This run uses the ASAP7 PDK with modified .lib files. The gates' delay, capacitance and power values were changed, so the results differ from those of the original ASAP7. The other PDK files (.lef, .gds, wire RC) are unchanged.

--- src/rtl/imem_loader_if.sv ---
// Byte-stream handshake into the instruction memory loader.
// master drives bytes, slave (the loader) returns ready.
interface imem_loader_if;
    logic [7:0] rx_data;
    logic       rx_valid;
    logic       rx_ready;

    modport master (
        output rx_data,
        output rx_valid,
        input  rx_ready
    );

    modport slave (
        input  rx_data,
        input  rx_valid,
        output rx_ready
    );
endinterface

--- src/rtl/imem_loader.sv ---
// Boot loader: assembles framed bytes into 16-bit words for imem,
// verifies an XOR checksum and holds the core until a clean load.
module imem_loader #(
    parameter int PROG_CTR_WID = 10,
    parameter int TIMEOUT_CYC  = 1000
) (
    input  logic                    clk,
    input  logic                    rst,
    imem_loader_if.slave            rx,
    input  logic                    reload,
    output logic                    imem_we,
    output logic [PROG_CTR_WID-1:0] imem_addr,
    output logic [15:0]             imem_wdata,
    output logic                    core_hold,
    output logic                    load_done,
    output logic                    load_err,
    output logic [1:0]              err_code,
    output logic [PROG_CTR_WID:0]   words_written
);

    localparam int AW = PROG_CTR_WID;
    localparam int CW = PROG_CTR_WID + 1;
    localparam int IW = $clog2(TIMEOUT_CYC + 1);
    localparam logic [16:0] MAX_LEN = 17'(2 ** PROG_CTR_WID);
    localparam logic [IW-1:0] IDLE_LAST = IW'(TIMEOUT_CYC - 1);

    typedef enum logic [2:0] {
        S_LEN_LO,
        S_LEN_HI,
        S_INS_LO,
        S_INS_HI,
        S_CSUM,
        S_DONE,
        S_ERR
    } state_t;

    state_t          state_q, state_d;
    logic [15:0]     len_q, len_d;
    logic [7:0]      lo_q, lo_d;
    logic [7:0]      xor_q, xor_d;
    logic [IW-1:0]   idle_q, idle_d;
    logic [CW-1:0]   cnt_q, cnt_d;
    logic [AW-1:0]   addr_q, addr_d;
    logic [15:0]     wdata_q, wdata_d;
    logic            we_q, we_d;
    logic            hold_q, hold_d;
    logic            done_q, done_d;
    logic            err_q, err_d;
    logic [1:0]      code_q, code_d;
    logic            ready_q, ready_d;

    logic            acc;
    logic            timing;
    logic            tmo;
    logic [15:0]     len_new;

    assign acc     = rx.rx_valid && ready_q;
    assign len_new = {rx.rx_data, len_q[7:0]};
    assign timing  = (state_q == S_LEN_HI) || (state_q == S_INS_LO)
                  || (state_q == S_INS_HI) || (state_q == S_CSUM);
    assign tmo     = timing && !acc && (idle_q == IDLE_LAST);

    always_comb begin
        state_d = state_q;
        len_d   = len_q;
        lo_d    = lo_q;
        xor_d   = xor_q;
        idle_d  = '0;
        cnt_d   = cnt_q;
        addr_d  = addr_q;
        wdata_d = wdata_q;
        we_d    = 1'b0;
        hold_d  = hold_q;
        done_d  = done_q;
        err_d   = err_q;
        code_d  = code_q;

        if (timing && !acc) begin
            idle_d = idle_q + IW'(1);
        end

        unique case (state_q)
            S_LEN_LO: begin
                if (acc) begin
                    len_d[7:0] = rx.rx_data;
                    state_d    = S_LEN_HI;
                end
            end
            S_LEN_HI: begin
                if (acc) begin
                    len_d = len_new;
                    if ({1'b0, len_new} > MAX_LEN) begin
                        state_d = S_ERR;
                        err_d   = 1'b1;
                        code_d  = 2'd1;
                    end else if (len_new == 16'd0) begin
                        state_d = S_CSUM;
                    end else begin
                        state_d = S_INS_LO;
                    end
                end
            end
            S_INS_LO: begin
                if (acc) begin
                    lo_d    = rx.rx_data;
                    xor_d   = xor_q ^ rx.rx_data;
                    state_d = S_INS_HI;
                end
            end
            S_INS_HI: begin
                if (acc) begin
                    xor_d   = xor_q ^ rx.rx_data;
                    we_d    = 1'b1;
                    wdata_d = {rx.rx_data, lo_q};
                    addr_d  = cnt_q[AW-1:0];
                    cnt_d   = cnt_q + CW'(1);
                    if (17'(cnt_q) + 17'd1 == {1'b0, len_q}) begin
                        state_d = S_CSUM;
                    end else begin
                        state_d = S_INS_LO;
                    end
                end
            end
            S_CSUM: begin
                if (acc) begin
                    if (rx.rx_data == xor_q) begin
                        state_d = S_DONE;
                        done_d  = 1'b1;
                    end else begin
                        state_d = S_ERR;
                        err_d   = 1'b1;
                        code_d  = 2'd2;
                    end
                end
            end
            S_DONE: begin
                // release only once no write is still in flight
                if (!we_q) begin
                    hold_d = 1'b0;
                end
            end
            S_ERR: begin
                hold_d = 1'b1;
            end
            default: begin
                state_d = S_LEN_LO;
            end
        endcase

        if (tmo) begin
            state_d = S_ERR;
            err_d   = 1'b1;
            code_d  = 2'd3;
        end

        if ((state_q == S_DONE || state_q == S_ERR) && reload) begin
            state_d = S_LEN_LO;
            err_d   = 1'b0;
            code_d  = 2'd0;
            done_d  = 1'b0;
            cnt_d   = '0;
            addr_d  = '0;
            xor_d   = '0;
            hold_d  = 1'b1;
        end

        ready_d = (state_d != S_DONE) && (state_d != S_ERR);
    end

    always_ff @(posedge clk) begin
        if (rst) begin
            state_q <= S_LEN_LO;
            len_q   <= '0;
            lo_q    <= '0;
            xor_q   <= '0;
            idle_q  <= '0;
            cnt_q   <= '0;
            addr_q  <= '0;
            wdata_q <= '0;
            we_q    <= 1'b0;
            hold_q  <= 1'b1;
            done_q  <= 1'b0;
            err_q   <= 1'b0;
            code_q  <= 2'd0;
            ready_q <= 1'b1;
        end else begin
            state_q <= state_d;
            len_q   <= len_d;
            lo_q    <= lo_d;
            xor_q   <= xor_d;
            idle_q  <= idle_d;
            cnt_q   <= cnt_d;
            addr_q  <= addr_d;
            wdata_q <= wdata_d;
            we_q    <= we_d;
            hold_q  <= hold_d;
            done_q  <= done_d;
            err_q   <= err_d;
            code_q  <= code_d;
            ready_q <= ready_d;
        end
    end

    assign rx.rx_ready    = ready_q;
    assign imem_we        = we_q;
    assign imem_addr      = addr_q;
    assign imem_wdata     = wdata_q;
    assign core_hold      = hold_q;
    assign load_done      = done_q;
    assign load_err       = err_q;
    assign err_code       = code_q;
    assign words_written  = cnt_q;

endmodule

--- src/flat_wrapper.sv ---
// flat-port wrapper written by rule: the top's interface ports become plain ports
module imem_loader_flat 
#(
    parameter int PROG_CTR_WID = 10,
    parameter int TIMEOUT_CYC  = 1000
)
  (clk, rst, reload, imem_we, imem_addr, imem_wdata, core_hold, load_done, load_err, err_code, words_written, rx_rx_data, rx_rx_valid, rx_rx_ready);
  imem_loader_if rx_i ();
  input  logic clk;
  input  logic rst;
  input  logic reload;
  output logic imem_we;
  output logic [PROG_CTR_WID-1:0] imem_addr;
  output logic [15:0] imem_wdata;
  output logic core_hold;
  output logic load_done;
  output logic load_err;
  output logic [1:0] err_code;
  output logic [PROG_CTR_WID:0] words_written;
  input wire logic [$bits(rx_i.rx_data)-1:0] rx_rx_data;
  input wire logic [$bits(rx_i.rx_valid)-1:0] rx_rx_valid;
  output wire logic [$bits(rx_i.rx_ready)-1:0] rx_rx_ready;
  assign rx_i.rx_data = rx_rx_data;
  assign rx_i.rx_valid = rx_rx_valid;
  assign rx_rx_ready = rx_i.rx_ready;
  imem_loader #(.PROG_CTR_WID(PROG_CTR_WID), .TIMEOUT_CYC(TIMEOUT_CYC)) u_core (.clk(clk), .rst(rst), .rx(rx_i), .reload(reload), .imem_we(imem_we), .imem_addr(imem_addr), .imem_wdata(imem_wdata), .core_hold(core_hold), .load_done(load_done), .load_err(load_err), .err_code(err_code), .words_written(words_written));
endmodule
--- config.mk ---
export PLATFORM = asap7
export DESIGN_NAME = imem_loader_flat
export DESIGN_NICKNAME = d
export VERILOG_FILES = /design/src/rtl/imem_loader_if.sv /design/src/rtl/imem_loader.sv /design/src/flat_wrapper.sv
export SDC_FILE = /design/constraint.sdc
export NUM_CORES = 1
export LEC_CHECK = 0
export ABC_AREA = 1
export BUFFER_PORTS_ARGS = -buffer_cell BUFx2_ASAP7_75t_R
export CAP_MARGIN = 30
export CORE_MARGIN = 1
export CORE_UTILIZATION = 45
export CORNER = WC
export CTS_BUF_LIST = BUFx4_ASAP7_75t_R BUFx8_ASAP7_75t_R
export CTS_CLUSTER_DIAMETER = 25
export DETAILED_ROUTE_END_ITERATION = 10
export GPL_TIMING_DRIVEN = 1
export PLACE_DENSITY = 0.68
export REMOVE_ABC_BUFFERS = 1
export SYNTH_ARGS = -nofsm -noshare
export SYNTH_HDL_FRONTEND = slang
export SYNTH_SLANG_ARGS = --single-unit
export WC_NLDM_LIB_FILES = /design/modified/asap7sc7p5t_AO_RVT_SS_nldm_211120.lib /design/modified/asap7sc7p5t_INVBUF_RVT_SS_nldm_220122.lib /design/modified/asap7sc7p5t_OA_RVT_SS_nldm_211120.lib /design/modified/asap7sc7p5t_SIMPLE_RVT_SS_nldm_211120.lib /design/modified/asap7sc7p5t_SEQ_RVT_SS_nldm_220123.lib
--- constraint.sdc ---
# times in ps, capacitances in fF
create_clock -name clk -period 365 [get_ports clk]
set_input_delay 73 -clock clk [delete_from_list [all_inputs] [get_ports clk]]
set_output_delay 73 -clock clk [all_outputs]
set_load 3 [all_outputs]
--- asap7_excerpts/config.mk ---
# Some lines of asap7/config.mk
# The design's config.mk overrides what is set with ?=.
export DONT_USE_CELLS          = *x1p*_ASAP7* *xp*_ASAP7*
export DONT_USE_CELLS          += SDF* ICG*
export MIN_ROUTING_LAYER       ?= M2
export MIN_CLK_ROUTING_LAYER   ?= M4
export MAX_ROUTING_LAYER       ?= M7
--- asap7_excerpts/tech.lef ---
# Some lines of asap7/lef/asap7_tech_1x_201209.lef
LAYER M1
  TYPE ROUTING ;
  DIRECTION VERTICAL ;
  PITCH 0.036 ;
  WIDTH 0.018 ;
END M1
LAYER M2
  TYPE ROUTING ;
  DIRECTION HORIZONTAL ;
  WIDTH 0.018 ;
  PITCH 0.045 0.036 ;
END M2
LAYER M3
  TYPE ROUTING ;
  DIRECTION VERTICAL ;
  PITCH 0.036 ;
  WIDTH 0.018 ;
END M3
LAYER M4
  TYPE ROUTING ;
  DIRECTION HORIZONTAL ;
  PITCH 0.048 ;
  WIDTH 0.024 ;
END M4
LAYER M5
  TYPE ROUTING ;
  DIRECTION VERTICAL ;
  PITCH 0.048 ;
  WIDTH 0.024 ;
END M5
LAYER M6
  TYPE ROUTING ;
  DIRECTION HORIZONTAL ;
  PITCH 0.064 ;
  WIDTH 0.032 ;
END M6
LAYER M7
  TYPE ROUTING ;
  DIRECTION VERTICAL ;
  PITCH 0.064 ;
  WIDTH 0.032 ;
  TYPE ROUTING ;
  DIRECTION VERTICAL ;
END M7
# Some lines of asap7/lef/asap7sc7p5t_28_R_1x_220121a.lef
SITE asap7sc7p5t
  CLASS CORE ;
  SIZE 0.054 BY 0.270 ;
END asap7sc7p5t
--- asap7_excerpts/setRC.tcl ---
# Some lines of asap7/setRC.tcl
# Resistance in kohm and capacitance in fF, per um of wire. Final timing uses extracted values instead.
set_layer_rc -layer M2 -resistance 4.62311E-02 -capacitance 1.84542E-01
set_layer_rc -layer M3 -resistance 3.63251E-02 -capacitance 1.53955E-01
set_layer_rc -layer M4 -resistance 2.03083E-02 -capacitance 1.89434E-01
set_layer_rc -layer M5 -resistance 1.93005E-02 -capacitance 1.71593E-01
set_layer_rc -layer M6 -resistance 1.18619E-02 -capacitance 1.76146E-01
set_layer_rc -layer M7 -resistance 1.25311E-02 -capacitance 1.47030E-01
set_wire_rc -signal -resistance 3.23151E-02 -capacitance 1.73323E-01
set_wire_rc -clock -resistance 5.13971E-02 -capacitance 1.44549E-01
--- asap7_excerpts/modified/cells.lib ---
/* modified .lib: these are not the original PDK's values */
/* Excerpt of the modified library that the flow read. Cells: for some kinds of gate, the type with
   the most instances after synthesis of run 1. It also covers part of the worst setup path after
   layout of run 1. Delay tables are given for some arcs of that path, cut to the rows and columns
   near its slews and loads. The other tables are samples, cut to their first index points. All
   files have the units and conditions of the first. Other cells, attributes and tables are omitted.
   */
/* /design/modified/asap7sc7p5t_AO_RVT_SS_nldm_211120.lib (modified) */
library (asap7sc7p5t_AO_RVT_SS_nldm_211120) {
  delay_model : table_lookup;
  capacitive_load_unit (1,ff);
  leakage_power_unit : "1pW";
  time_unit : "1ps";
  voltage_unit : "1V";
  nom_voltage : 0.63;
  lu_table_template (delay_template_7x7_x1) {
    variable_1 : input_net_transition;
    variable_2 : total_output_net_capacitance;
  }
  power_lut_template (power_template_7x7_x1) {
    variable_1 : input_transition_time;
    variable_2 : total_output_net_capacitance;
  }
  cell (AO21x1_ASAP7_75t_R) {
    area : 0.08748;
    leakage_power () {
      value : 3095.41;
    }
    pin (Y) {
      direction : output;
      function : "(A1 * A2) + (B)";
      max_capacitance : 46.08;
      timing () {
        related_pin : "A1";
        timing_sense : positive_unate;
        timing_type : combinational;
        cell_rise (delay_template_7x7_x1) {
          index_1 ("5, 10");
          index_2 ("0.72, 1.44, 2.88");
          values ( \
            "26.9834, 32.7253, 43.3041", \
            "28.3643, 34.1096, 44.6868" \
          );
        }
      }
      internal_power () {
        related_pin : "B";
        when : "(!A1 * !A2)";
        rise_power (power_template_7x7_x1) {
          index_1 ("5, 10");
          index_2 ("0.72, 1.44, 2.88");
          values ( \
            "0.0933012, 0.0963619, 0.098701", \
            "0.0905985, 0.0937777, 0.0963378" \
          );
        }
      }
    }
    pin (A1) {
      direction : input;
      capacitance : 0.488781;
    }
    pin (A2) {
      direction : input;
      capacitance : 0.501839;
    }
    pin (B) {
      direction : input;
      capacitance : 0.502684;
    }
  }
}
/* /design/modified/asap7sc7p5t_INVBUF_RVT_SS_nldm_220122.lib (modified) */
library (asap7sc7p5t_INVBUF_RVT_SS_nldm_211120) {
  lu_table_template (delay_template_7x7_x1) {
    variable_1 : input_net_transition;
    variable_2 : total_output_net_capacitance;
  }
  power_lut_template (power_template_7x7_x1) {
    variable_1 : input_transition_time;
    variable_2 : total_output_net_capacitance;
  }
  cell (BUFx2_ASAP7_75t_R) {
    area : 0.0729;
    leakage_power () {
      value : 3620.93;
    }
    pin (Y) {
      direction : output;
      function : "A";
      max_capacitance : 92.16;
      timing () {
        related_pin : "A";
        timing_sense : positive_unate;
        timing_type : combinational;
        cell_rise (delay_template_7x7_x1) {
          index_1 ("5, 10, 20");
          index_2 ("1.44, 2.88, 5.76");
          values ( \
            "20.2579, 24.655, 32.6733", \
            "21.8325, 26.2492, 34.185", \
            "24.8145, 29.1914, 37.2171" \
          );
        }
      }
    }
    pin (A) {
      direction : input;
      capacitance : 0.592605;
    }
  }
  cell (INVx1_ASAP7_75t_R) {
    area : 0.04374;
    leakage_power () {
      value : 1400.17;
    }
    pin (Y) {
      direction : output;
      function : "!A";
      max_capacitance : 46.08;
      internal_power () {
        related_pin : "A";
        rise_power (power_template_7x7_x1) {
          index_1 ("5, 10");
          index_2 ("0.72, 1.44");
          values ( \
            "0.112178, 0.113909", \
            "0.108971, 0.111439" \
          );
        }
      }
    }
    pin (A) {
      direction : input;
      capacitance : 0.54404;
    }
  }
  cell (INVx2_ASAP7_75t_R) {
    area : 0.05832;
    pin (Y) {
      direction : output;
      function : "!A";
      max_capacitance : 92.16;
      timing () {
        related_pin : "A";
        timing_sense : negative_unate;
        timing_type : combinational;
        cell_rise (delay_template_7x7_x1) {
          index_1 ("10, 20, 40");
          index_2 ("1.44, 2.88, 5.76");
          values ( \
            "7.55095, 10.8334, 17.2396", \
            "9.9567, 13.3782, 19.7814", \
            "13.1816, 17.9696, 24.9535" \
          );
        }
      }
    }
    pin (A) {
      direction : input;
      capacitance : 1.0428;
    }
  }
}
/* /design/modified/asap7sc7p5t_OA_RVT_SS_nldm_211120.lib (modified) */
library (asap7sc7p5t_OA_RVT_SS_nldm_211120) {
  lu_table_template (delay_template_7x7_x1) {
    variable_1 : input_net_transition;
    variable_2 : total_output_net_capacitance;
  }
  cell (OAI21x1_ASAP7_75t_R) {
    area : 0.11664;
    leakage_power () {
      value : 3302.93;
    }
    pin (Y) {
      direction : output;
      function : "(!A1 * !A2) + (!B)";
      max_capacitance : 46.08;
      timing () {
        related_pin : "A2";
        timing_sense : negative_unate;
        timing_type : combinational;
        cell_fall (delay_template_7x7_x1) {
          index_1 ("5, 10");
          index_2 ("0.72, 1.44");
          values ( \
            "9.19565, 11.875", \
            "10.3806, 13.0685" \
          );
        }
      }
    }
    pin (A1) {
      direction : input;
      capacitance : 0.781462;
    }
    pin (A2) {
      direction : input;
      capacitance : 0.664519;
    }
    pin (B) {
      direction : input;
      capacitance : 0.887346;
    }
  }
}
/* /design/modified/asap7sc7p5t_SIMPLE_RVT_SS_nldm_211120.lib (modified) */
library (asap7sc7p5t_SIMPLE_RVT_SS_nldm_211120) {
  lu_table_template (delay_template_7x7_x1) {
    variable_1 : input_net_transition;
    variable_2 : total_output_net_capacitance;
  }
  cell (AND4x1_ASAP7_75t_R) {
    area : 0.10206;
    leakage_power () {
      value : 2822.14;
    }
    pin (Y) {
      direction : output;
      function : "(A * B * C * D)";
      max_capacitance : 46.08;
      timing () {
        related_pin : "A";
        timing_sense : positive_unate;
        timing_type : combinational;
        cell_rise (delay_template_7x7_x1) {
          index_1 ("5, 10, 20");
          index_2 ("0.72, 1.44, 2.88");
          values ( \
            "28.9952, 33.8159, 41.9966", \
            "29.7637, 34.5673, 42.6868", \
            "31.5004, 36.3082, 44.439" \
          );
        }
      }
    }
    pin (A) {
      direction : input;
      capacitance : 0.613898;
    }
    pin (B) {
      direction : input;
      capacitance : 0.567145;
    }
    pin (C) {
      direction : input;
      capacitance : 0.563113;
    }
    pin (D) {
      direction : input;
      capacitance : 0.584394;
    }
  }
  cell (NAND2x1_ASAP7_75t_R) {
    area : 0.08748;
    leakage_power () {
      value : 2090.79;
    }
    pin (Y) {
      direction : output;
      function : "(!A) + (!B)";
      max_capacitance : 46.08;
    }
    pin (A) {
      direction : input;
      capacitance : 0.712172;
    }
    pin (B) {
      direction : input;
      capacitance : 0.711822;
    }
  }
  cell (NAND2x2_ASAP7_75t_R) {
    area : 0.1458;
    pin (Y) {
      direction : output;
      function : "(!A) + (!B)";
      max_capacitance : 92.16;
      timing () {
        related_pin : "B";
        timing_sense : negative_unate;
        timing_type : combinational;
        cell_fall (delay_template_7x7_x1) {
          index_1 ("20, 40, 80");
          index_2 ("1.44, 2.88");
          values ( \
            "9.55402, 12.0741", \
            "12.2761, 15.7745", \
            "15.7234, 20.5606" \
          );
        }
      }
    }
    pin (A) {
      direction : input;
      capacitance : 1.37924;
    }
    pin (B) {
      direction : input;
      capacitance : 1.47143;
    }
  }
  cell (NOR2x1_ASAP7_75t_R) {
    area : 0.08748;
    leakage_power () {
      value : 2326.35;
    }
    pin (Y) {
      direction : output;
      function : "(!A * !B)";
      max_capacitance : 46.08;
      timing () {
        related_pin : "A";
        timing_sense : negative_unate;
        timing_type : combinational;
        cell_rise (delay_template_7x7_x1) {
          index_1 ("5, 10, 20");
          index_2 ("0.72, 1.44, 2.88");
          values ( \
            "14.2236, 18.9667, 28.3494", \
            "15.8883, 20.6666, 30.0879", \
            "18.7702, 23.5842, 33.0628" \
          );
        }
      }
    }
    pin (A) {
      direction : input;
      capacitance : 0.911999;
    }
    pin (B) {
      direction : input;
      capacitance : 0.926984;
    }
  }
  cell (OR3x1_ASAP7_75t_R) {
    area : 0.08748;
    leakage_power () {
      value : 1418.05;
    }
    pin (Y) {
      direction : output;
      function : "(A) + (B) + (C)";
      max_capacitance : 46.08;
      timing () {
        related_pin : "A";
        timing_sense : positive_unate;
        timing_type : combinational;
        cell_fall (delay_template_7x7_x1) {
          index_1 ("20, 40, 80");
          index_2 ("0.72, 1.44, 2.88");
          values ( \
            "26.3683, 29.7385, 35.2409", \
            "29.7499, 33.0993, 38.6049", \
            "35.4943, 39.1259, 44.7562" \
          );
        }
      }
    }
    pin (A) {
      direction : input;
      capacitance : 0.532704;
    }
    pin (B) {
      direction : input;
      capacitance : 0.495576;
    }
    pin (C) {
      direction : input;
      capacitance : 0.496081;
    }
  }
  cell (XOR2x2_ASAP7_75t_R) {
    area : 0.16038;
    leakage_power () {
      value : 3324.45;
    }
    pin (Y) {
      direction : output;
      function : "(A * !B) + (!A * B)";
      max_capacitance : 92.16;
      timing () {
        related_pin : "A";
        timing_sense : positive_unate;
        timing_type : combinational;
        when : "!B";
        cell_rise (delay_template_7x7_x1) {
          index_1 ("5, 10, 20");
          index_2 ("1.44, 2.88");
          values ( \
            "32.0726, 38.0008", \
            "33.4868, 39.4023", \
            "35.923, 41.8383" \
          );
        }
      }
    }
    pin (A) {
      direction : input;
      capacitance : 0.940453;
    }
    pin (B) {
      direction : input;
      capacitance : 1.00028;
    }
  }
}
/* /design/modified/asap7sc7p5t_SEQ_RVT_SS_nldm_220123.lib (modified) */
library (asap7sc7p5t_SEQ_RVT_SS_nldm_220123) {
  lu_table_template (delay_template_7x7) {
    variable_1 : input_net_transition;
    variable_2 : total_output_net_capacitance;
  }
  power_lut_template (passive_power_template_7x1) {
    variable_1 : input_transition_time;
  }
  cell (DFFHQNx1_ASAP7_75t_R) {
    area : 0.2916;
    leakage_power () {
      value : 5352.01;
    }
    pin (QN) {
      direction : output;
      function : "IQN";
      max_capacitance : 46.08;
      timing () {
        related_pin : "CLK";
        timing_sense : non_unate;
        timing_type : rising_edge;
        cell_rise (delay_template_7x7) {
          index_1 ("20, 40");
          index_2 ("1.44, 2.88, 5.76, 11.52");
          values ( \
            "66.4296, 76.5653, 93.6692, 124.444", \
            "71.9361, 82.0716, 99.1724, 129.952" \
          );
        }
      }
    }
    pin (CLK) {
      direction : input;
      capacitance : 0.473436;
      internal_power () {
        when : "(!D * !QN)";
        fall_power (passive_power_template_7x1) {
          index_1 ("5, 10, 20");
          values ( \
            "0.550588, 0.548023, 0.543024" \
          );
        }
      }
    }
    pin (D) {
      direction : input;
      capacitance : 0.55621;
    }
    ff (IQN,IQNN) {
      clocked_on : "CLK";
      next_state : "!D";
    }
  }
}
(results with the modified .lib)
-- Cells and area after synthesis of run 1, for the excerpt's cell types
- cells by type (cell ; count ; total area (µm²)):
    INVx1 ; 182 ; 7.961
    AO21x1 ; 150 ; 13.122
    DFFHQNx1 ; 89 ; 25.952
    NAND2x1 ; 74 ; 6.474
    OR3x1 ; 31 ; 2.712
    OAI21x1 ; 14 ; 1.633
    BUFx2 ; 13 ; 0.948
    NAND2x2 ; 11 ; 1.604
    NOR2x1 ; 11 ; 0.962
    XOR2x2 ; 7 ; 1.123
    INVx2 ; 7 ; 0.408
    AND4x1 ; 3 ; 0.306
    types not in the excerpt (14) ; 59 ; 7.771
    all cells ; 651 ; 70.975

-- Worst setup path after layout of run 1, arc by arc
Loads are pin plus wire capacitance. Wire resistance can move a delay away from a plain table lookup.
- path kind: reg2reg
- launch clock arrival: 80.7 ps
- arc by arc (cell ; arc ; transitions ; wire delay to the input (ps) ; slew at the input (ps) ; load capacitance (fF) ; arc delay (ps)):
    DFFHQNx1 ; CLK to QN ; rise to rise ; 0.0 ; 37.0 ; 3.69 ; 86.0
    INVx6 ; A to Y ; rise to fall ; 0.1 ; 57.5 ; 5.54 ; 14.9
    NAND2x2 ; B to Y ; fall to rise ; 0.9 ; 16.7 ; 4.83 ; 19.0
    INVx4 ; A to Y ; rise to fall ; 0.7 ; 31.6 ; 2.67 ; 10.2
    NAND3x2 ; C to Y ; fall to rise ; 0.2 ; 10.2 ; 6.95 ; 27.9
    INVx3 ; A to Y ; rise to fall ; 1.2 ; 48.1 ; 3.60 ; 15.6
    NAND2x2 ; B to Y ; fall to rise ; 0.2 ; 16.8 ; 4.04 ; 17.3
    NAND2x2 ; B to Y ; rise to fall ; 0.3 ; 31.2 ; 2.05 ; 12.3
    INVx2 ; A to Y ; fall to rise ; 0.1 ; 13.4 ; 1.32 ; 8.0
    OAI21x1 ; A2 to Y ; rise to fall ; 0.1 ; 9.2 ; 0.79 ; 10.4
    NAND2x1 ; B to Y ; fall to rise ; 0.1 ; 18.9 ; 1.09 ; 13.5
    NAND3x1 ; B to Y ; rise to fall ; 0.1 ; 17.7 ; 2.20 ; 15.0
    OR3x1 ; A to Y ; fall to fall ; 0.5 ; 20.3 ; 0.76 ; 26.6
    NAND2x1 ; B to Y ; fall to rise ; 0.1 ; 11.6 ; 2.18 ; 16.6
    NAND2x1 ; B to Y ; rise to fall ; 0.3 ; 28.7 ; 1.66 ; 14.2
    NAND2x1 ; B to Y ; fall to rise ; 0.1 ; 16.6 ; 0.78 ; 11.5
    NAND2x1 ; B to Y ; rise to fall ; 0.1 ; 14.9 ; 1.36 ; 10.4
    NAND2x2 ; A to Y ; fall to rise ; 0.1 ; 12.6 ; 0.70 ; 10.4
- arrival time: 425.9 ps
- data required time: 431.3 ps
- setup slack: 5.4 ps

(results with the modified .lib)
==> results of run 1 <==
-- per-stage QoR --
stage | utilization [%] | hold WS [ps] | total power, mW | cells
after floorplan | - | 75.73 | 0.4005 | 633
after global placement | 50.29 | 69.71 | 0.4208 | 807
after detailed placement | 50.29 | 71.50 | 0.4221 | 807
after CTS | 51.80 | 30.90 | 0.5518 | 824
after global routing | 51.96 | 31.01 | 0.5655 | 826
final | 51.96 | 35.72 | 0.5496 | 826
-- power breakdown --
group          total [mW]  internal (mW)  leakage, nW  switching [mW]
registers           0.308          0.299          391         0.00858
logic               0.103         0.0495         1410          0.0523
clock network       0.139         0.0488         52.6          0.0899
total               0.550          0.397         1850           0.151
-- logic make-up (layout without fill, tap and decap cells) --
family          count (synthesis)  in the layout  synth area share, %
buf+inv                       215            298                14.77
simple gates                  174            174                25.90
flops                          89             89                36.57
xor+xnor                        8              8                1.808
compound gates                165            165                20.95
-- flip-flops by register name, summed over array words and instances, names as in the netlist --
register,cells
u_core.imem_wdata,16
u_core.len_q,16
u_core.words_written,11
u_core.idle_q,10
u_core.imem_addr,10
u_core.lo_q,8
u_core.xor_q,8
u_core.state_q,3
u_core.err_code,2
u_core.core_hold,1
u_core.imem_we,1
u_core.load_done,1
u_core.load_err,1
u_core.rx.rx_ready,1
-- final cells by class --
| class | count | area [µm²] |
|---|---|---|
| Fill cell | 871 | 74.75 |
| Multi-Input combinational cell | 347 | 34.60 |
| Sequential cell | 89 | 25.95 |
| Inverter | 197 | 9.054 |
| Timing Repair Buffer | 85 | 6.284 |
| Tap cell | 92 | 2.683 |
| Clock inverter | 7 | 1.356 |
| Clock buffer | 9 | 0.9185 |
-- what timing repair did --
item,in CTS,in global routing
resized for setup,0,4
setup endpoints to repair,1,38
pin swaps,0,2
setup buffers,1,2
gates cloned,0,0
-- critical path: cells and delay by family (launching register included) --
kind,cells,cell delay (ps)
flops,1,86
buf+inv,4,49
compound gates,1,10
simple gates,12,195
-- path summary, 6_finish.rpt --
kind | startpoint | end | slack (ps) | cells after the start
hold / removal | rst | u_core.state_q[0] | 36 | 4
setup reg to reg | u_core.words_written[0] | u_core.rx.rx_ready | 5 | 17
setup / recovery | u_core.words_written[0] | u_core.rx.rx_ready | 5 | 17
hold reg to reg | u_core.core_hold | u_core.core_hold | 71 | 3
-- placed cells by master (no fill, tap or decap), drive strengths merged --
cell     count
XOR2         7
BUF         94
DFFHQN      89
INV        201
CKINVDC      3
OR2          7
OAI21       14
NOR3         1
OA211        1
NOR2        13
NAND2       85
XNOR2        1
OR3         31
AND4         3
OR4          4
NAND3       27
AND3         3
AO21       150
-- metal layers --
| layer | routed length [µm] | vias up |
|---|---|---|
| M1 | - | 2137 |
| M7 | 0 | - |
| M5 | 41 | 0 |
| M2 | 509 | 2587 |
| M3 | 634 | 174 |
| M4 | 80 | 46 |
| M6 | 0 | 0 |
==> qor.txt, run 1 <==
GR Util M3 = 16.00%
Fmax = 2.781 GHz
WP data arrival = 426 ps
Ys async rst share = 0%
Status = completed
Crit-path most repeated cell = NAND2x1
Worst-Margin Slew = 118.8 ps
Root buf cell = BUFx4
Tmin final = 359.6 ps
Placement Setup Slack = 3.294 ps
Seq cells post-synth = 89
Post-synth top area share = 36.57%
Clk Latency, worst-skew pair = 82 ps
Critical path's slowest cell = DFFHQNx1
Routed via count = 4944
Clock tree sinks = 89
Core ar. = 155.6 µm²
Full die area = 211.9 µm²
Synth area leaders = DFFHQNx1, AO21x1, INVx1
Antenna-violating nets left = 0
GRT Util Overall = 7.679%
Final Setup Violations = 0
Share of cells above drive strength 1 = 20.16%
Critical path launch point type = register
M2 usage = 16.46%
Gr busiest metal = M2
Post-Syn Instances = 651
ANT cells = 0
DRT iter0 DRCs = 131
Total iterations of the first detailed-routing run = 3
Total CTS buffers = 9
First-pass GRT wire length = 2126 µm
Initial Utilization = 45.61%
Syn-to-layout area delta = 13.91%
CTS tree = done
Max-cap check violation count = 0
Port bufs = 55
Synth Flop Type = DFFHQNx1
Setup_tns = 0 ps
Clock transition at the registers of the reported paths = 38 ps
Lkg Pwr = 1853 nW
Routed WL per cell = 1.533 µm
Die span in y = 14.56 µm
CP Capture Type = register
Cell chain of the critical path = INVx6, NAND2x2, INVx4, NAND3x2, INVx3, NAND2x2, NAND2x2, INVx2, OAI21x1, NAND2x1, NAND3x1, OR3x1, NAND2x1, NAND2x1, NAND2x1, NAND2x1, NAND2x2
Drt via density = 5.985
Cell Rows = 46
Yosys warnings = 1
Worst EP required = 431 ps
H-tree levels = 3
M4 usage = 2.028%
Hold Crit Class = in -> reg
PwrDens = 6798 mW/mm²
Hold Fails Final Rpt = 0
Layout Nets = 741
Finished Cell Area = 80.85 µm²
# IOs = 56
Largest stage delay, worst path = 86 ps
Fin worst setup slack = 5.372 ps
Largest net degree at the start of global routing = 43
Post-CTS Hold Buffers = 0
Post-synth cell types = 26
Vias in the first global route = 4862
Post-Synthesis Cell Area = 70.98 µm²
Top-count cell post-synth = INVx1
Final worst-path cycle share = 98.53%
Total Routed Length = 1266 µm
Worst relative slew slack = 62.86%
Crit path kind = reg -> reg
CTS Buffer Depth = 2
Maximum vdd drop = 1.907 mV
Max-slew violation count = 0
GPL Wtd Cong = 0.5400
RSZ-0062 raised after global routing = yes
Crit Path Max Fanout = 8
Setup Skew = 6.902 ps
Synth area leader = DFFHQNx1
DRC viols = 0
Placed inst area = 78.25 µm²
Top post-synthesis cells by count = INVx1, AO21x1, DFFHQNx1
HPWL after detailed placement = 962.8 µm
Avg Inst Size Synth = 0.1090 µm²
DIE WIDTH = 14.56 µm
Grt ovf = 0
Seq/Total Area, Yosys = 36.57%
No activity file was read; power rests on OpenSTA's default activity.
==> run 2, diff against run 1 <==
--- a/config.mk
+++ b/config.mk
@@ -11,11 +11,12 @@
 export CORE_MARGIN = 1
 export CORE_UTILIZATION = 45
 export CORNER = WC
-export CTS_BUF_LIST = BUFx4_ASAP7_75t_R BUFx8_ASAP7_75t_R
+export CTS_BUF_LIST = BUFx8_ASAP7_75t_R
 export CTS_CLUSTER_DIAMETER = 25
+export CTS_CLUSTER_SIZE = 40
 export DETAILED_ROUTE_END_ITERATION = 10
 export GPL_TIMING_DRIVEN = 1
-export PLACE_DENSITY = 0.68
+export PLACE_DENSITY = 0.65
 export REMOVE_ABC_BUFFERS = 1
 export SYNTH_ARGS = -nofsm -noshare
 export SYNTH_HDL_FRONTEND = slang
==> constraint.sdc (replaced) <==
# times in ps, capacitances in fF
create_clock -name clk -period 390 [get_ports clk]
set_input_delay 78 -clock clk [delete_from_list [all_inputs] [get_ports clk]]
set_output_delay 78 -clock clk [all_outputs]
set_load 3 [all_outputs]
(results with the modified .lib)
==> run 2 against run 1 <==
- sequential power shrank 6%
- clock power grew 22%
- count of clock-buffer cells in the layout increased by 1
- routed wire length fell by 0.63%
- highest routed layer unchanged
- final cell count is 1.3% lower
- clock skew shrank 2.6 ps
- die area unchanged
- non-clock buffer count fell by 11
- cell area down 0.49%
==> qor.txt, run 2 (same netlist as run 1, synthesis figures left out) <==
Antenna-violating nets left = 0
Grt ovf = 0
Routed via count = 4927
Cell Rows = 46
Fin worst setup slack = 26.41 ps
Core ar. = 155.6 µm²
Vias in the first global route = 4735
PwrDens = 6892 mW/mm²
Largest net degree at the start of global routing = 43
Final Setup Violations = 0
DIE WIDTH = 14.56 µm
Setup Skew = 4.343 ps
Total CTS buffers = 9
# IOs = 56
Worst-Margin Slew = 172.8 ps
ANT cells = 0
Placed Instances = 799
GPL Wtd Cong = 0.5307
Hold Fails Final Rpt = 0
Worst relative slew slack = 46.00%
Filler cell count = 857
Fin cells = 815
Tmin final = 363.6 ps
Footprint of the multi-input gates = 34.54 µm²
Syn-to-layout area delta = 13.35%
Critical path launch point type = register
Layout Utilization = 51.71%
Max-cap check violation count = 0
Max-slew violation count = 0
Total iterations of the first detailed-routing run = 3
WP data arrival = 427 ps
CTS tree = done
Net Sw Frac = 25.85%
Placement Setup Slack = 25.10 ps
Worst hold slack = 56.78 ps
Worst EP required = 453 ps
Post-CTS setup buffers = 0
Layout Nets = 730
Fmax = 2.750 GHz
Lkg Pwr = 1845 nW
RSZ-0062 raised after global routing = no
Flop pwr share = 52.3%
Placed inst area = 77.61 µm²
Root buf cell = BUFx8
Post-CTS sizing = 0
Routed WL per cell = 1.544 µm
Pwr Total = 0.5545 mW
Finished Cell Area = 80.45 µm²
Setup slack, reg-to-reg = 26 ps
Most frequent cells in the layout = INVx1, AO21x1, DFFHQNx1
CP Capture Type = register
DRT iter0 DRCs = 76
Crit path kind = reg -> reg
HPWL after detailed placement = 982.8 µm
Hold Crit Class = in -> reg
Commonest non-fill, non-tap cell in the layout = INVx1
Maximum vdd drop = 1.990 mV
P_sw = 0.1433 mW
Full die area = 211.9 µm²
Initial Utilization = 45.61%
Clk pwr share = 30.5%
Final worst-path cycle share = 93.23%
H-tree levels = 3
Power Internal = 0.4093 mW
Clk Latency, worst-skew pair = 66 ps
Clock transition at the registers of the reported paths = 24 ps
Port bufs = 55
Setup_tns = 0 ps
Drt via density = 6.045
Status = completed
Crit Path Max Fanout = 21
GRT Util Overall = 7.543%
Post-CTS Hold Buffers = 0
Die span in y = 14.56 µm
First-pass GRT wire length = 2100 µm
Comb pwr share = 17.2%
Clock tree sinks = 89
Register area = 25.95 µm²
Share of cells above drive strength 1 = 18.81%
DRC viols = 0
CTS Buffer Depth = 2
Total Routed Length = 1258 µm
[run 2: final timing paths]
path,startpoint,to,depth (start not counted)
min,rst,u_core.state_q[2],4
min reg2reg,u_core.load_err,u_core.load_err,3
max reg2reg,u_core.state_q[1],u_core.xor_q[7],7
max,u_core.state_q[1],u_core.xor_q[7],7
[run 2: area by class of cell]
type	instances	share of cell area (%)
Inverter	197	11.24
Sequential cell	89	32.26
Multi-Input combinational cell	347	42.93
Tap cell	92	3.335
Clock buffer	10	2.175
Timing Repair Buffer	74	6.705
Clock inverter	6	1.359
[run 2: worst max-delay path, stage by stage, from the launching register on]
cell and delay [ps]:
DFFHQNx1 78, NOR2x1 35, NAND2x1 17, AO21x1 41
NAND2x1 78, BUFx2 67, AO21x1 36, INVx1 9
[run 2: power groups by stage]
stage,sequential [mW],clock (mW),combinational [mW]
floorplan,0.299,0,0.0763
CTS,0.290,0.172,0.0958
global placement,0.299,0,0.0946
global route,0.291,0.179,0.100
detailed placement,0.299,0,0.0955
finish,0.290,0.169,0.0954
[run 2: per-layer routing]
metal | GRT usage (%) | wire (µm)
M7 | 0 | 0
M6 | 0 | 0
M5 | 2.721 | 41
M4 | 2.009 | 80
M3 | 15.41 | 624
M2 | 16.43 | 513
==> run 3, diff against run 2 <==
--- a/config.mk
+++ b/config.mk
@@ -16,8 +16,9 @@
 export CTS_CLUSTER_SIZE = 40
 export DETAILED_ROUTE_END_ITERATION = 10
 export GPL_TIMING_DRIVEN = 1
-export PLACE_DENSITY = 0.65
+export PLACE_DENSITY = 0.75
 export REMOVE_ABC_BUFFERS = 1
+export SLEW_MARGIN = 20
 export SYNTH_ARGS = -nofsm -noshare
 export SYNTH_HDL_FRONTEND = slang
 export SYNTH_SLANG_ARGS = --single-unit
(results with the modified .lib)
==> run 3 against run 2 <==
- via count up 1.3%
- cell area fell by 1.0%
- non-clock buffer count shrank 3
- critical endpoint is now u_core.imem_addr[9]
- combinational power about the same
- first-iteration DRC count grew 64%
- clock skew grew 0.093 ps
- sequential power about the same
- setup slack worse by 3.9 ps
- sequential share of layout area grew 0.34 points
- count of clock-buffer cells in the layout shrank 1
- critical path type unchanged
==> qor.txt, run 3 (same netlist as run 1, synthesis figures left out) <==
Status = completed
Lkg Pwr = 1829 nW
CTS tree = done
Tmin final = 367.5 ps
P_sw = 0.1399 mW
Layout Nets = 727
Crit path kind = reg -> reg
Crit Path Max Fanout = 37
CP endpoint = u_core.imem_addr[9]
Placed Instances = 796
WL M3 = 646 µm
Post-CTS Hold Buffers = 0
DIE WIDTH = 14.56 µm
Most frequent cells in the layout = INVx1, AO21x1, DFFHQNx1
Max-cap check violation count = 0
Total iterations of the first detailed-routing run = 3
GPL Wtd Cong = 0.5482
Grt ovf = 0
Fin cells = 812
Setup Skew = 4.436 ps
Vias in the first global route = 4866
Initial Utilization = 45.61%
DR top layer = M5
DRT iter0 DRCs = 125
HPWL after detailed placement = 975 µm
Comb pwr share = 17.6%
Reg2reg path depth = 8
Largest net degree at the start of global routing = 43
Filler cell count = 810
Post-CTS sizing = 0
Share of cells above drive strength 1 = 18.47%
Core ar. = 155.6 µm²
Fin worst setup slack = 22.48 ps
DRC viols = 0
Power Internal = 0.4009 mW
Setup_tns = 0 ps
Final worst-path cycle share = 94.24%
Reg2reg start = u_core.state_q[2]
First-pass GRT wire length = 2100 µm
Worst hold slack = 54.35 ps
Net Sw Frac = 25.78%
Commonest non-fill, non-tap cell in the layout = INVx1
Placement Setup Slack = 25.89 ps
RSZ-0062 raised after global routing = no
Final Setup Violations = 0
Worst EP required = 442 ps
ANT cells = 0
Hold Fails Final Rpt = 0
GRT Util Overall = 7.584%
Post-CTS setup buffers = 0
Clock transition at the registers of the reported paths = 23 ps
Total CTS buffers = 9
Cell Rows = 46
Clk pwr share = 29.0%
Port bufs = 55
Max-slew violation count = 0
Worst-Margin Slew = 181.4 ps
Worst reg2reg path endpoint = u_core.imem_addr[9]
Die span in y = 14.56 µm
Clk Latency, worst-skew pair = 66 ps
Length of routed M4 wiring = 95 µm
CTS Buffer Depth = 2
Fmax = 2.721 GHz
Clock tree sinks = 89
Flop pwr share = 53.5%
Syn-to-layout area delta = 12.18%
Root buf cell = BUFx8
Routed via count = 4991
M2 Routed Length = 469 µm
Full die area = 211.9 µm²
Antenna-violating nets left = 0
Critical Path Source = u_core.state_q[2]
# IOs = 56
Drt via density = 6.147
Total Routed Length = 1258 µm
Setup slack, reg-to-reg = 22 ps
Worst relative slew slack = 43.32%
Routed WL per cell = 1.549 µm
WP data arrival = 419 ps
Maximum vdd drop = 2.100 mV
Hold Crit Class = in -> reg
CP Capture Type = register
Critical path launch point type = register
PwrDens = 6816 mW/mm²
H-tree levels = 3
==> run 3: cell count changes in the layout (fill, tap and decap cells not counted), sizes merged <==
cell     before  now
INV         201  204
BUF          84   80
CKINVDC       2    0
==> run 3: stage by stage <==
stage / area [µm²] / total power [mW] / util [%]
final: 79.62 / 0.5427 / 51.17
after global routing: 79.62 / 0.5570 / 51.17
after CTS: 79.62 / 0.5452 / 51.17
after detailed placement: 77.39 / 0.3940 / 49.74
after global placement: 77.39 / 0.3926 / 49.74
after floorplan: 69.53 / 0.3749 / -
==> run 3: worst max-delay path, stage by stage (launching register included) <==
cell and delay (ps):
DFFHQNx1 75, BUFx2 42, INVx1 15, OR3x1 38, NOR2x2 25, INVx2 51
AO21x1 53, AO21x1 38, INVx1 10
==> run 3: per-layer routing <==
metal	track usage, %	up-vias
M3	16.29	213
M7	0	-
M6	0	0
M4	1.859	52
M1	-	2109
M2	15.57	2617
M5	2.917	0
==> run 3: power groups by stage <==
stage	registers (mW)	clock network [mW]	logic, mW
after floorplan	0.299	0	0.0763
after global placement	0.299	0	0.0937
after detailed placement	0.299	0	0.0950
after CTS	0.290	0.160	0.0953
after global routing	0.291	0.166	0.100
final	0.290	0.157	0.0952
==> run 3: worst min path at each step <==
stage | start | to | slack [ps] | depth (start not counted)
floorplan | u_core.idle_q[3] | u_core.idle_q[3] | 77 | 2
global placement | u_core.core_hold | u_core.core_hold | 72 | 3
detailed placement | u_core.load_err | u_core.load_err | 74 | 3
CTS | rst | u_core.state_q[0] | 53 | 4
global route | rst | u_core.state_q[2] | 55 | 4
finish | rst | u_core.state_q[0] | 54 | 4
==> run 3: area by class of cell <==
| type | instances | area, µm² | share of cell area, % |
|---|---|---|---|
| clock inverters | 7 | 0.6561 | 0.8240 |
| clock buffers | 9 | 1.575 | 1.978 |
| multi-input cells | 347 | 34.54 | 43.38 |
| repair buffers | 71 | 5.176 | 6.501 |
| flip-flops and latches | 89 | 25.95 | 32.59 |
| inverters | 197 | 9.040 | 11.35 |
| well taps | 92 | 2.683 | 3.369 |
